$ cat src/rtl/complex_subtractor.sv
// Registered complex subtractor c = a - b for the FFT butterfly.
// Components are {real, imag}; optional saturation with per-component overflow flags.
module complex_subtractor #(
    parameter int WIDTH    = 16,
    parameter bit SATURATE = 1'b1
) (
    input  logic               clk,
    input  logic               reset,
    input  logic               in_valid,
    input  logic [2*WIDTH-1:0] a,
    input  logic [2*WIDTH-1:0] b,
    output logic               out_valid,
    output logic [2*WIDTH-1:0] c,
    output logic [1:0]         ovf
);

    localparam logic [WIDTH-1:0] MAX_VAL = {1'b0, {(WIDTH-1){1'b1}}};
    localparam logic [WIDTH-1:0] MIN_VAL = {1'b1, {(WIDTH-1){1'b0}}};

    // Returns {overflow, result} for one component.
    function automatic logic [WIDTH:0] sub_comp(
        input logic [WIDTH-1:0] x,
        input logic [WIDTH-1:0] y
    );
        logic [WIDTH:0]   d;
        logic             o;
        logic [WIDTH-1:0] r;
        d = {x[WIDTH-1], x} - {y[WIDTH-1], y};
        o = d[WIDTH] ^ d[WIDTH-1];
        r = d[WIDTH-1:0];
        if (o && SATURATE) begin
            r = d[WIDTH] ? MIN_VAL : MAX_VAL;
        end
        return {o, r};
    endfunction

    logic [WIDTH:0] re_res;
    logic [WIDTH:0] im_res;

    always_comb begin
        re_res = sub_comp(a[2*WIDTH-1:WIDTH], b[2*WIDTH-1:WIDTH]);
        im_res = sub_comp(a[WIDTH-1:0], b[WIDTH-1:0]);
    end

    always_ff @(posedge clk or posedge reset) begin
        if (reset) begin
            out_valid <= 1'b0;
            c         <= '0;
            ovf       <= 2'b00;
        end else begin
            out_valid <= in_valid;
            if (in_valid) begin
                c   <= {re_res[WIDTH-1:0], im_res[WIDTH-1:0]};
                ovf <= {re_res[WIDTH], im_res[WIDTH]};
            end
        end
    end

endmodule

$ cat config.mk
export PLATFORM = ihp-sg13g2
export DESIGN_NAME = complex_subtractor
export DESIGN_NICKNAME = d
export VERILOG_FILES = /design/src/rtl/complex_subtractor.sv
export SDC_FILE = /design/constraint.sdc
export NUM_CORES = 1
export LEC_CHECK = 0
export ABC_CLOCK_PERIOD_IN_PS = 1940
export BUFFER_PORTS_ARGS = -buffer_cell sg13g2_buf_2
export CAP_MARGIN = 30
export CORE_MARGIN = 30
export CORE_UTILIZATION = 49
export CTS_CLUSTER_DIAMETER = 40
export CTS_CLUSTER_SIZE = 7
export DETAILED_ROUTE_END_ITERATION = 10
export PLACE_DENSITY = 0.79
export SLEW_MARGIN = 40
export SYNTH_ARGS = -nofsm -noshare
export SYNTH_HDL_FRONTEND = slang
export SYNTH_SLANG_ARGS = --single-unit
export TNS_END_PERCENT = 1
$ cat constraint.sdc
create_clock -name clk -period 1.94 [get_ports clk]
set_input_delay 0.291 -clock clk [delete_from_list [all_inputs] [get_ports clk]]
set_output_delay 0.291 -clock clk [all_outputs]
set_load 0.02 [all_outputs]
==> results of run 1 <==
==> through the flow <==
stage	setup slack, ns	hold WS, ns	util [%]
floorplan	0.0393	0.323	-
finish	0.0500	0.184	63.5
CTS	0.0213	0.175	61.9
global placement	-0.0698	0.279	60.5
global route	-0.0582	0.166	63.5
detailed placement	-0.211	0.287	60.5
==> repair_timing <==
item	in CTS	in global routing
setup endpoints to repair	0	15
setup buffers	0	9
gates resized for setup	0	10
==> critical path, cell delays in order <==
cell     delay (ns)
buf_8          0.05
nor2b_2        0.14
o21ai_1        0.11
nor2_2         0.08
buf_1          0.09
o21ai_1        0.08
or4_1          0.21
o21ai_1        0.20
a21o_1         0.14
and4_2         0.20
o21ai_1        0.12
buf_1          0.09
buf_1          0.07
or3_1          0.14
==> power by group <==
| group | switching [mW] | total (mW) | internal [mW] |
|---|---|---|---|
| logic | 0.408 | 0.737 | 0.330 |
| registers | 0.0464 | 1.17 | 1.12 |
| clock network | 0.168 | 0.346 | 0.177 |
==> cells in the final DEF, fill, tap and decap left out, types with 3 or more instances in the layout <==
cell type / count
buf_1: 61
a221oi_1: 22
nor3_1: 11
and2_1: 6
nand3b_1: 4
nand2_1: 23
buf_2: 105
nor2_2: 3
a22oi_1: 17
or3_1: 4
nor4_1: 3
nand2b_2: 3
xor2_1: 8
a21oi_1: 26
nor2_1: 28
a21o_1: 5
xnor2_1: 37
nand2b_1: 29
dfrbpq_1: 35
inv_1: 59
nand3_1: 4
o21ai_1: 45
buf_4: 14
nor2b_1: 22
nand4_1: 5
nor2b_2: 3
==> Yosys cell counts <==
library cell / n
buf_4: 1
or2_1: 2
nor2_2: 2
a22oi_1: 17
o21ai_1: 45
and3_1: 1
nand2b_1: 29
nand3_1: 4
buf_1: 10
nor2b_1: 23
and4_2: 1
nor3_1: 12
a21oi_2: 2
a21o_1: 5
xor2_1: 8
a221oi_1: 22
a21oi_1: 26
nor4_1: 4
nand2b_2: 3
xnor2_1: 37
or3_1: 4
and2_1: 6
buf_8: 6
dfrbpq_1: 35
nand3b_1: 4
nor2b_2: 2
or4_1: 1
inv_1: 54
nand4_1: 5
nor2_1: 29
nand2_1: 23
==> final timing paths <==
check | startpoint | endpoint | cells past startpoint
max in group asynchronous | reset | c[26] | 4
worst max register to register | c[12] | c[12] | 2
min in group asynchronous | reset | c[21] | 2
worst max-delay path | a[6] | ovf[0] | 14
worst min-delay path | in_valid | out_valid | 1
worst min register to register | c[15] | c[15] | 2
==> registers in the layout (all words and copies together) (netlist names) <==
signal	flops
ovf	2
c	32
out_valid	1
==> layer usage <==
| metal | share of wire, % | GRT usage, % |
|---|---|---|
| Metal5 | 0 | 0 |
| Metal3 | 42 | 10.3 |
| Metal4 | 2.8 | 0.0797 |
| Metal2 | 55 | 17.6 |
==> kinds of logic (layout without fill, tap and decap cells) <==
kind of cell	count (synthesis)	after routing	synth area share, %
compound gates	117	117	22.4
buf+inv	71	243	9.45
xor+xnor	45	45	11.8
simple gates	155	155	25.3
flops	35	35	31.0
==> final cells by class <==
type	count	area, µm²	share of cell area [%]
Inverter	54	294	4.14
Clock buffer	9	131	1.84
Timing Repair Buffer	175	1610	22.6
Clock inverter	5	27.2	0.384
Multi-Input combinational cell	317	3320	46.8
Sequential cell	35	1710	24.2
==> results.sh, run 1 <==
export IMPL_max_cap_violations=0
export IMPL_viasPerCell=5.86
export IMPL_drtIter0Drc=296
export IMPL_vias=3487
export IMPL_grt_pass1_wl_um=21900
export IMPL_setup_tns_final_ns=0
export IMPL_ir_worst_vdd_uv=8000
export IMPL_drive_gt1_share_pct=23.0
export IMPL_start_kind="input pin"
export IMPL_setup_violations=0
export IMPL_synth_cell_types=31
export IMPL_finalHoldViolations=0
export IMPL_ys_ff_latch=35
export IMPL_drv_fanout=0
export IMPL_arrival_ns=2.00
export IMPL_cts_buffer_depth=2
export IMPL_worstSetupEndpointType="flop"
export IMPL_clk_pin_slew_ns=0.04
export IMPL_wl_um=14400
export IMPL_num_rows=28
export IMPL_skew_ns=0
export IMPL_reg2reg_setup_slack_ns=1.41
export IMPL_antenna_left=0
export IMPL_fin_crit_ns=1.89
export IMPL_coreArea_um2=11200
export IMPL_design_area_um2=7090
export IMPL_grt_pass1_vias=3461
export IMPL_tightest_slew_ns=0.266
export IMPL_gp_congestion=0.552
export IMPL_dieArea_um2=27600
export IMPL_synthToLayoutAreaGrowth_pct=28.2
export IMPL_syn_nets=490
export IMPL_rsz0062_at_grt="yes"
export IMPL_critPathKind="in -> reg"
export IMPL_timing_final_crit_share_pct=97.4
export IMPL_cts_tree="done"
export IMPL_drt_metal2_wl_um=7930
export IMPL_syn_area_per_cell_um2=13.1
export IMPL_dp_cells=573
export IMPL_clock_fmax_ghz=0.529
export IMPL_final_nets=659
export IMPL_start_util_pct=49.5
export IMPL_grt_max_degree=9
export IMPL_dr_wl_metal4_um=407
export IMPL_seq_area_frac_synth_pct=31.0
export IMPL_dr_wl_metal3_um=6100
export IMPL_outcome="complete, no violations"
export IMPL_layoutNonFillerInstCount=595
export IMPL_cts_made_buffers=9
export IMPL_cts_hold_buffers=0
export IMPL_portBuffers=101
export IMPL_gr_total_overflow=0
export IMPL_drv_slew=0
export IMPL_post_drt_wl_per_cell_um=24.3
export IMPL_placed_area_um2=6760
export IMPL_drc=0
export IMPL_htreeDepth=3
export IMPL_slew_headroom_pct=89.4
export IMPL_ys_warn_count=1
export IMPL_fillCellCount=620
export IMPL_die_h_um=166
export IMPL_numClockSinks=35
export IMPL_powerDensity_nw_per_um2=317
export IMPL_taps=0
export IMPL_grt_antenna_before_repair=0
export IMPL_die_x_um=166
export IMPL_cellLeakagePower_nw=297
export IMPL_yosysTopAreaCell="dfrbpq_1"
export IMPL_hold_class="in -> reg"
export IMPL_synth_area_um2=5530
export IMPL_crit_fanout=4
export IMPL_finalPower_mw=2.25
export IMPL_dpl_hpwl_um=12300
export IMPL_synth_cells=423
export IMPL_yosys_top_cells_area="dfrbpq_1, xnor2_1, o21ai_1"
export IMPL_clk_latency_ns=0.22
export IMPL_io_pin_count=102
export IMPL_cts_root_buf="buf_4"
export IMPL_drt_pass1_iter_count=5
export IMPL_yosysTopAreaCellShare_pct=31.0
export IMPL_grt_usage_pct=6.79
export IMPL_antenna_cells=0
export IMPL_cp_required_ns=2.05
Power figures use the tool's default switching activity.
==> inputs of run 2 (changes only) <==
- CORE_UTILIZATION: 49 -> 44
- PLACE_DENSITY: 0.79 -> 0.72
==> run 2 against run 1 <==
Core utilization fell by 6.0 points. Sequential power hardly changed. Clock-buffer cell count unchanged. Critical endpoint is now c[6]. Highest routed layer unchanged.
==> results.sh, run 2 (synthesis gave the netlist of run 1 again) <==
export IMPL_skew_ns=0
export IMPL_cts_made_buffers=9
export IMPL_gr_total_overflow=0
export IMPL_die_h_um=172
export IMPL_final_cell_mix="buf_2, buf_1, inv_1, o21ai_1, xnor2_1"
export IMPL_multiInputGateArea_um2=3330
export IMPL_taps=0
export IMPL_antenna_left=0
export IMPL_drv_slew=0
export IMPL_drc=0
export IMPL_seqCellArea_um2=1710
export IMPL_arrival_ns=1.94
export IMPL_start_util_pct=45.1
export IMPL_grt_antenna_before_repair=0
export IMPL_finalHoldViolations=0
export IMPL_drive_gt1_share_pct=22.9
export IMPL_htreeDepth=3
export IMPL_clock_fmax_ghz=0.534
export IMPL_gp_congestion=0.567
export IMPL_clk_latency_ns=0.22
export IMPL_portBuffers=101
export IMPL_drt_pass1_iter_count=4
export IMPL_startpoint="a[6]"
export IMPL_drv_fanout=0
export IMPL_crit_fanout=8
export IMPL_hold_ws_ns=0.167
export IMPL_cts_tree="done"
export IMPL_wl_um=14200
export IMPL_powerDensity_nw_per_um2=318
export IMPL_fin_crit_ns=1.87
export IMPL_top_register="c"
export IMPL_dieArea_um2=29600
export IMPL_cts_buffer_depth=2
export IMPL_dpl_hpwl_um=12200
export IMPL_io_pin_count=102
export IMPL_largest_reg_flops=32
export IMPL_antenna_cells=0
export IMPL_numClockSinks=35
export IMPL_grt_pass1_wl_um=21200
export IMPL_outcome="complete, no violations"
export IMPL_grt_pass1_vias=3374
export IMPL_setup_tns_final_ns=0
export IMPL_post_drt_wl_per_cell_um=23.8
export IMPL_layout_commonest_cell="buf_2"
export IMPL_fillCellCount=731
export IMPL_max_cap_violations=0
export IMPL_ir_worst_vdd_uv=4560
export IMPL_worstSetupEndpointType="flop"
export IMPL_tightest_slew_ns=0.259
export IMPL_reg2reg_setup_slack_ns=1.39
export IMPL_critPathKind="in -> reg"
export IMPL_timing_final_crit_share_pct=96.4
export IMPL_setup_violations=0
export IMPL_endpoint="c[6]"
export IMPL_cts_root_buf="buf_4"
export IMPL_rsz0062_at_grt="yes"
export IMPL_placed_area_um2=6750
export IMPL_clk_pin_slew_ns=0.04
export IMPL_largestRegisters="c x32, ovf x2, out_valid x1"
export IMPL_design_area_um2=7050
export IMPL_r2r_end="c[12]"
export IMPL_cellLeakagePower_nw=360
export IMPL_grt_max_degree=9
export IMPL_synthToLayoutAreaGrowth_pct=27.4
export IMPL_num_rows=29
export IMPL_cp_required_ns=2.01
export IMPL_vias=3375
export IMPL_finalPower_mw=2.24
export IMPL_die_x_um=172
export IMPL_final_nets=658
export IMPL_grt_usage_pct=6.29
export IMPL_coreArea_um2=12300
export IMPL_viasPerCell=5.68
export IMPL_start_kind="input pin"
export IMPL_slew_headroom_pct=89.7
export IMPL_rr_startpoint="c[12]"
export IMPL_drtIter0Drc=137
export IMPL_hold_class="in -> reg"
export IMPL_worst_r2r_path_depth=2
## run 2: metal layers
metal   track usage [%]  up-vias  wire length, µm
Metal3             9.71       64             6080
Metal1                -     1803                -
Metal5                0        -                0
Metal2             16.2     1508             7780
Metal4                0        0              289
## run 2: per-stage QoR
step                      worst slack [ns]  cells  utilization (%)
final                               0.0690    594             57.5
after floorplan                     0.0393    423                -
after global routing               -0.0606    594             57.5
after global placement             -0.0733    573             55.1
after detailed placement            -0.210    573             55.1
after CTS                           0.0152    587             56.4
## run 2: worst max-delay path, cell delays in order
cell and delay (ns):
buf_16 0.05, nor2b_2 0.10, buf_2 0.10, o21ai_1 0.11, nor2_2 0.11, o21ai_1 0.10, or4_1 0.22, o21ai_1 0.16
a21o_1 0.13, and4_2 0.19, o21ai_1 0.13, buf_2 0.15, a221oi_1 0.11
## run 2: power by group
| part | internal [mW] | switching (mW) | total (mW) |
|---|---|---|---|
| Sequential | 1.12 | 0.0463 | 1.17 |
| Clock | 0.177 | 0.165 | 0.342 |
| Combinational | 0.325 | 0.406 | 0.732 |
## run 2: cell type report
type                    instances  area share [%]
clock buffers                   9            1.85
clock inverters                 5           0.386
flip-flops and latches         35            24.3
inverters                      54            4.17
repair buffers                174            22.1
multi-input cells             317            47.2
## run 2: what timing repair did
item	in CTS	in global routing
setup endpoints to repair	0	17
setup buffers	0	7
resized for setup	0	9
hold buffers	0	0
## run 2: worst min path at each step
stage | from | to | slack, ns | depth (start not counted)
5_1_grt | in_valid | out_valid | 0.15 | 1
3_5_place_dp | c[15] | c[15] | 0.29 | 2
3_3_place_gp | c[25] | c[25] | 0.28 | 2
6_report | in_valid | out_valid | 0.17 | 1
4_1_cts | in_valid | out_valid | 0.16 | 1
2_1_floorplan | in_valid | out_valid | 0.32 | 0
==> inputs of run 3 (changes only) <==
- ABC_AREA: not set -> 1
- PLACE_DENSITY: 0.72 -> 0.73
==> run 3 against run 2 <==
Non-clock buffer count decreased by 17. Critical path depth rose by 9. Synthesized area decreased by 13%. Total power shrank 6.9%. Clock skew is the same. Highest routed layer unchanged.
==> results.sh, run 3 <==
export IMPL_outcome="complete, no violations"
export IMPL_syn_nets=446
export IMPL_cts_root_buf="buf_4"
export IMPL_cellLeakagePower_nw=294
export IMPL_rsz0062_at_grt="yes"
export IMPL_cts_buffer_depth=2
export IMPL_fin_crit_ns=1.79
export IMPL_yosysTopAreaCellShare_pct=35.6
export IMPL_gp_congestion=0.533
export IMPL_dp_cells=515
export IMPL_grt_pass1_wl_um=16900
export IMPL_clk_pin_slew_ns=0.04
export IMPL_layoutNonFillerInstCount=542
export IMPL_vias=2695
export IMPL_final_cell_mix="buf_2, nand2_1, nor2_1, buf_1, inv_1"
export IMPL_synth_ff_type="dfrbpq_1"
export IMPL_finalPower_mw=2.09
export IMPL_numClockSinks=35
export IMPL_start_util_pct=45.3
export IMPL_clk_latency_ns=0.21
export IMPL_die_h_um=165
export IMPL_synth_cell_types=23
export IMPL_htreeDepth=3
export IMPL_layout_commonest_cell="buf_2"
export IMPL_largestRegisters="c x32, ovf x2, out_valid x1"
export IMPL_ys_warn_count=1
export IMPL_drt_pass1_iter_count=4
export IMPL_syn_area_per_cell_um2=12.7
export IMPL_worstSetupEndpointType="flop"
export IMPL_synth_cells=379
export IMPL_cts_made_buffers=9
export IMPL_viasPerCell=4.97
export IMPL_largest_reg_flops=32
export IMPL_grt_pass1_vias=2779
export IMPL_cts_hold_buffers=0
export IMPL_skew_ns=0
export IMPL_gr_total_overflow=0
export IMPL_drc=0
export IMPL_hold_ws_ns=0.297
export IMPL_ys_ff_latch=35
export IMPL_cts_tree="done"
export IMPL_post_drt_wl_per_cell_um=20.7
export IMPL_seq_area_frac_synth_pct=35.6
export IMPL_grt_max_degree=9
export IMPL_wl_um=11200
export IMPL_synth_area_um2=4810
export IMPL_ir_worst_vdd_uv=6140
export IMPL_powerDensity_nw_per_um2=326
export IMPL_drv_fanout=0
export IMPL_taps=0
export IMPL_yosys_top_cells_count="nand2_1, nor2_1, inv_1, dfrbpq_1, a21oi_1"
export IMPL_start_kind="input pin"
export IMPL_yosysTopAreaCell="dfrbpq_1"
export IMPL_drv_slew=0
export IMPL_setup_violations=0
export IMPL_hold_class="in -> reg"
export IMPL_top_register="c"
export IMPL_grt_antenna_before_repair=0
export IMPL_finalHoldViolations=0
export IMPL_crit_fanout=8
export IMPL_grt_usage_pct=5.52
export IMPL_dieArea_um2=27100
export IMPL_arrival_ns=1.88
export IMPL_synthToLayoutAreaGrowth_pct=33.2
export IMPL_cp_required_ns=2.03
export IMPL_num_rows=27
export IMPL_antenna_cells=0
export IMPL_final_nets=606
export IMPL_tightest_slew_ns=0.218
export IMPL_dpl_hpwl_um=9670
export IMPL_coreArea_um2=10600
export IMPL_antenna_left=0
export IMPL_critPathKind="in -> reg"
export IMPL_yosys_top_cells_area="dfrbpq_1, nand2_1, nor2_1"
export IMPL_synth_most_common_cell="nand2_1"
export IMPL_clock_fmax_ghz=0.558
export IMPL_drive_gt1_share_pct=33.8
export IMPL_timing_final_crit_share_pct=92.4
export IMPL_portBuffers=101
export IMPL_die_x_um=165
export IMPL_max_cap_violations=0
export IMPL_io_pin_count=102
export IMPL_slew_headroom_pct=91.3
export IMPL_drtIter0Drc=71
-- run 3: cell types whose count changed after synthesis, moves of 13 or more --
cell and change:
a221oi_1 -22, o21ai_1 -40, inv_1 -16, nand2_2 +24, xnor2_1 -22, nor2_1 +22, nor2b_1 -13, nand2_1 +50
-- run 3: critical path, cell delays in order --
cell,delay [ns]
buf_16,0.05
inv_8,0.02
nor2_2,0.06
a21oi_2,0.04
nand2_2,0.04
nand3_1,0.10
nand2_2,0.05
nand3_1,0.13
nand2_2,0.06
nand3_1,0.11
nand2_2,0.05
nand3_1,0.11
nand2_2,0.06
nand3_1,0.11
nand2_2,0.05
nand3_1,0.11
nand2_2,0.05
nand2_2,0.06
nand2_2,0.09
buf_8,0.11
nand2_2,0.06
a21oi_2,0.06
-- run 3: through the flow --
| stage | worst slack (ns) | TNS (ns) | util, % | area (µm²) |
|---|---|---|---|---|
| after floorplan | 0.106 | 0 | - | 4810 |
| after global placement | -0.0257 | -0.110 | 56.6 | 6020 |
| after detailed placement | -0.0999 | -2.17 | 56.6 | 6020 |
| after CTS | 0.129 | 0 | 58.1 | 6170 |
| after global routing | -0.0390 | -0.549 | 60.3 | 6410 |
| final | 0.148 | 0 | 60.3 | 6410 |
-- run 3: cell families after synthesis --
| group | count (synthesis) | share of synthesized area [%] |
|---|---|---|
| AO/OA/AOI/OAI | 58 | 12.5 |
| XOR/XNOR | 32 | 9.65 |
| flip-flops | 35 | 35.6 |
| buffers and inverters | 52 | 7.69 |
| AND/OR/NAND/NOR | 202 | 34.6 |
-- run 3: path summary, 6_finish.rpt --
| path | slack (ns) | start | endpoint | depth (start not counted) |
|---|---|---|---|---|
| worst max-delay path | 0.15 | a[1] | c[6] | 22 |
| worst min register to register | 0.30 | c[14] | c[14] | 2 |
| worst max register to register | 1.51 | c[19] | c[19] | 2 |
| max in group asynchronous | 1.09 | reset | c[1] | 4 |
| min in group asynchronous | 0.40 | reset | c[20] | 2 |
| worst min-delay path | 0.30 | in_valid | ovf[1] | 3 |
-- run 3: repair_timing --
action | CTS | global route
setup buffers | 0 | 13
gates resized for setup | 0 | 23
setup endpoints to repair | 0 | 28
hold endpoints to repair | 0 | 0
-- run 3: routing by layer --
| layer | GRT usage (%) | up-vias | wire length (µm) | share of wire [%] |
|---|---|---|---|---|
| Metal1 | - | 1534 | - | - |
| Metal2 | 13.7 | 1137 | 6320 | 56 |
| Metal3 | 8.89 | 24 | 4800 | 43 |
| Metal4 | 0 | 0 | 132 | 1.2 |
| Metal5 | 0 | - | 0 | 0 |
-- run 3: final cells by class --
cell class	instances	area, µm²
Clock buffer	9	131
Clock inverter	5	27.2
Multi-Input combinational cell	292	2800
Inverter	44	261
Timing Repair Buffer	157	1480
Sequential cell	35	1710
Fill cell	634	4220
-- run 3: report_power, final --
part	switching [mW]	internal (mW)
logic	0.342	0.275
clock network	0.164	0.177
registers	0.0351	1.09
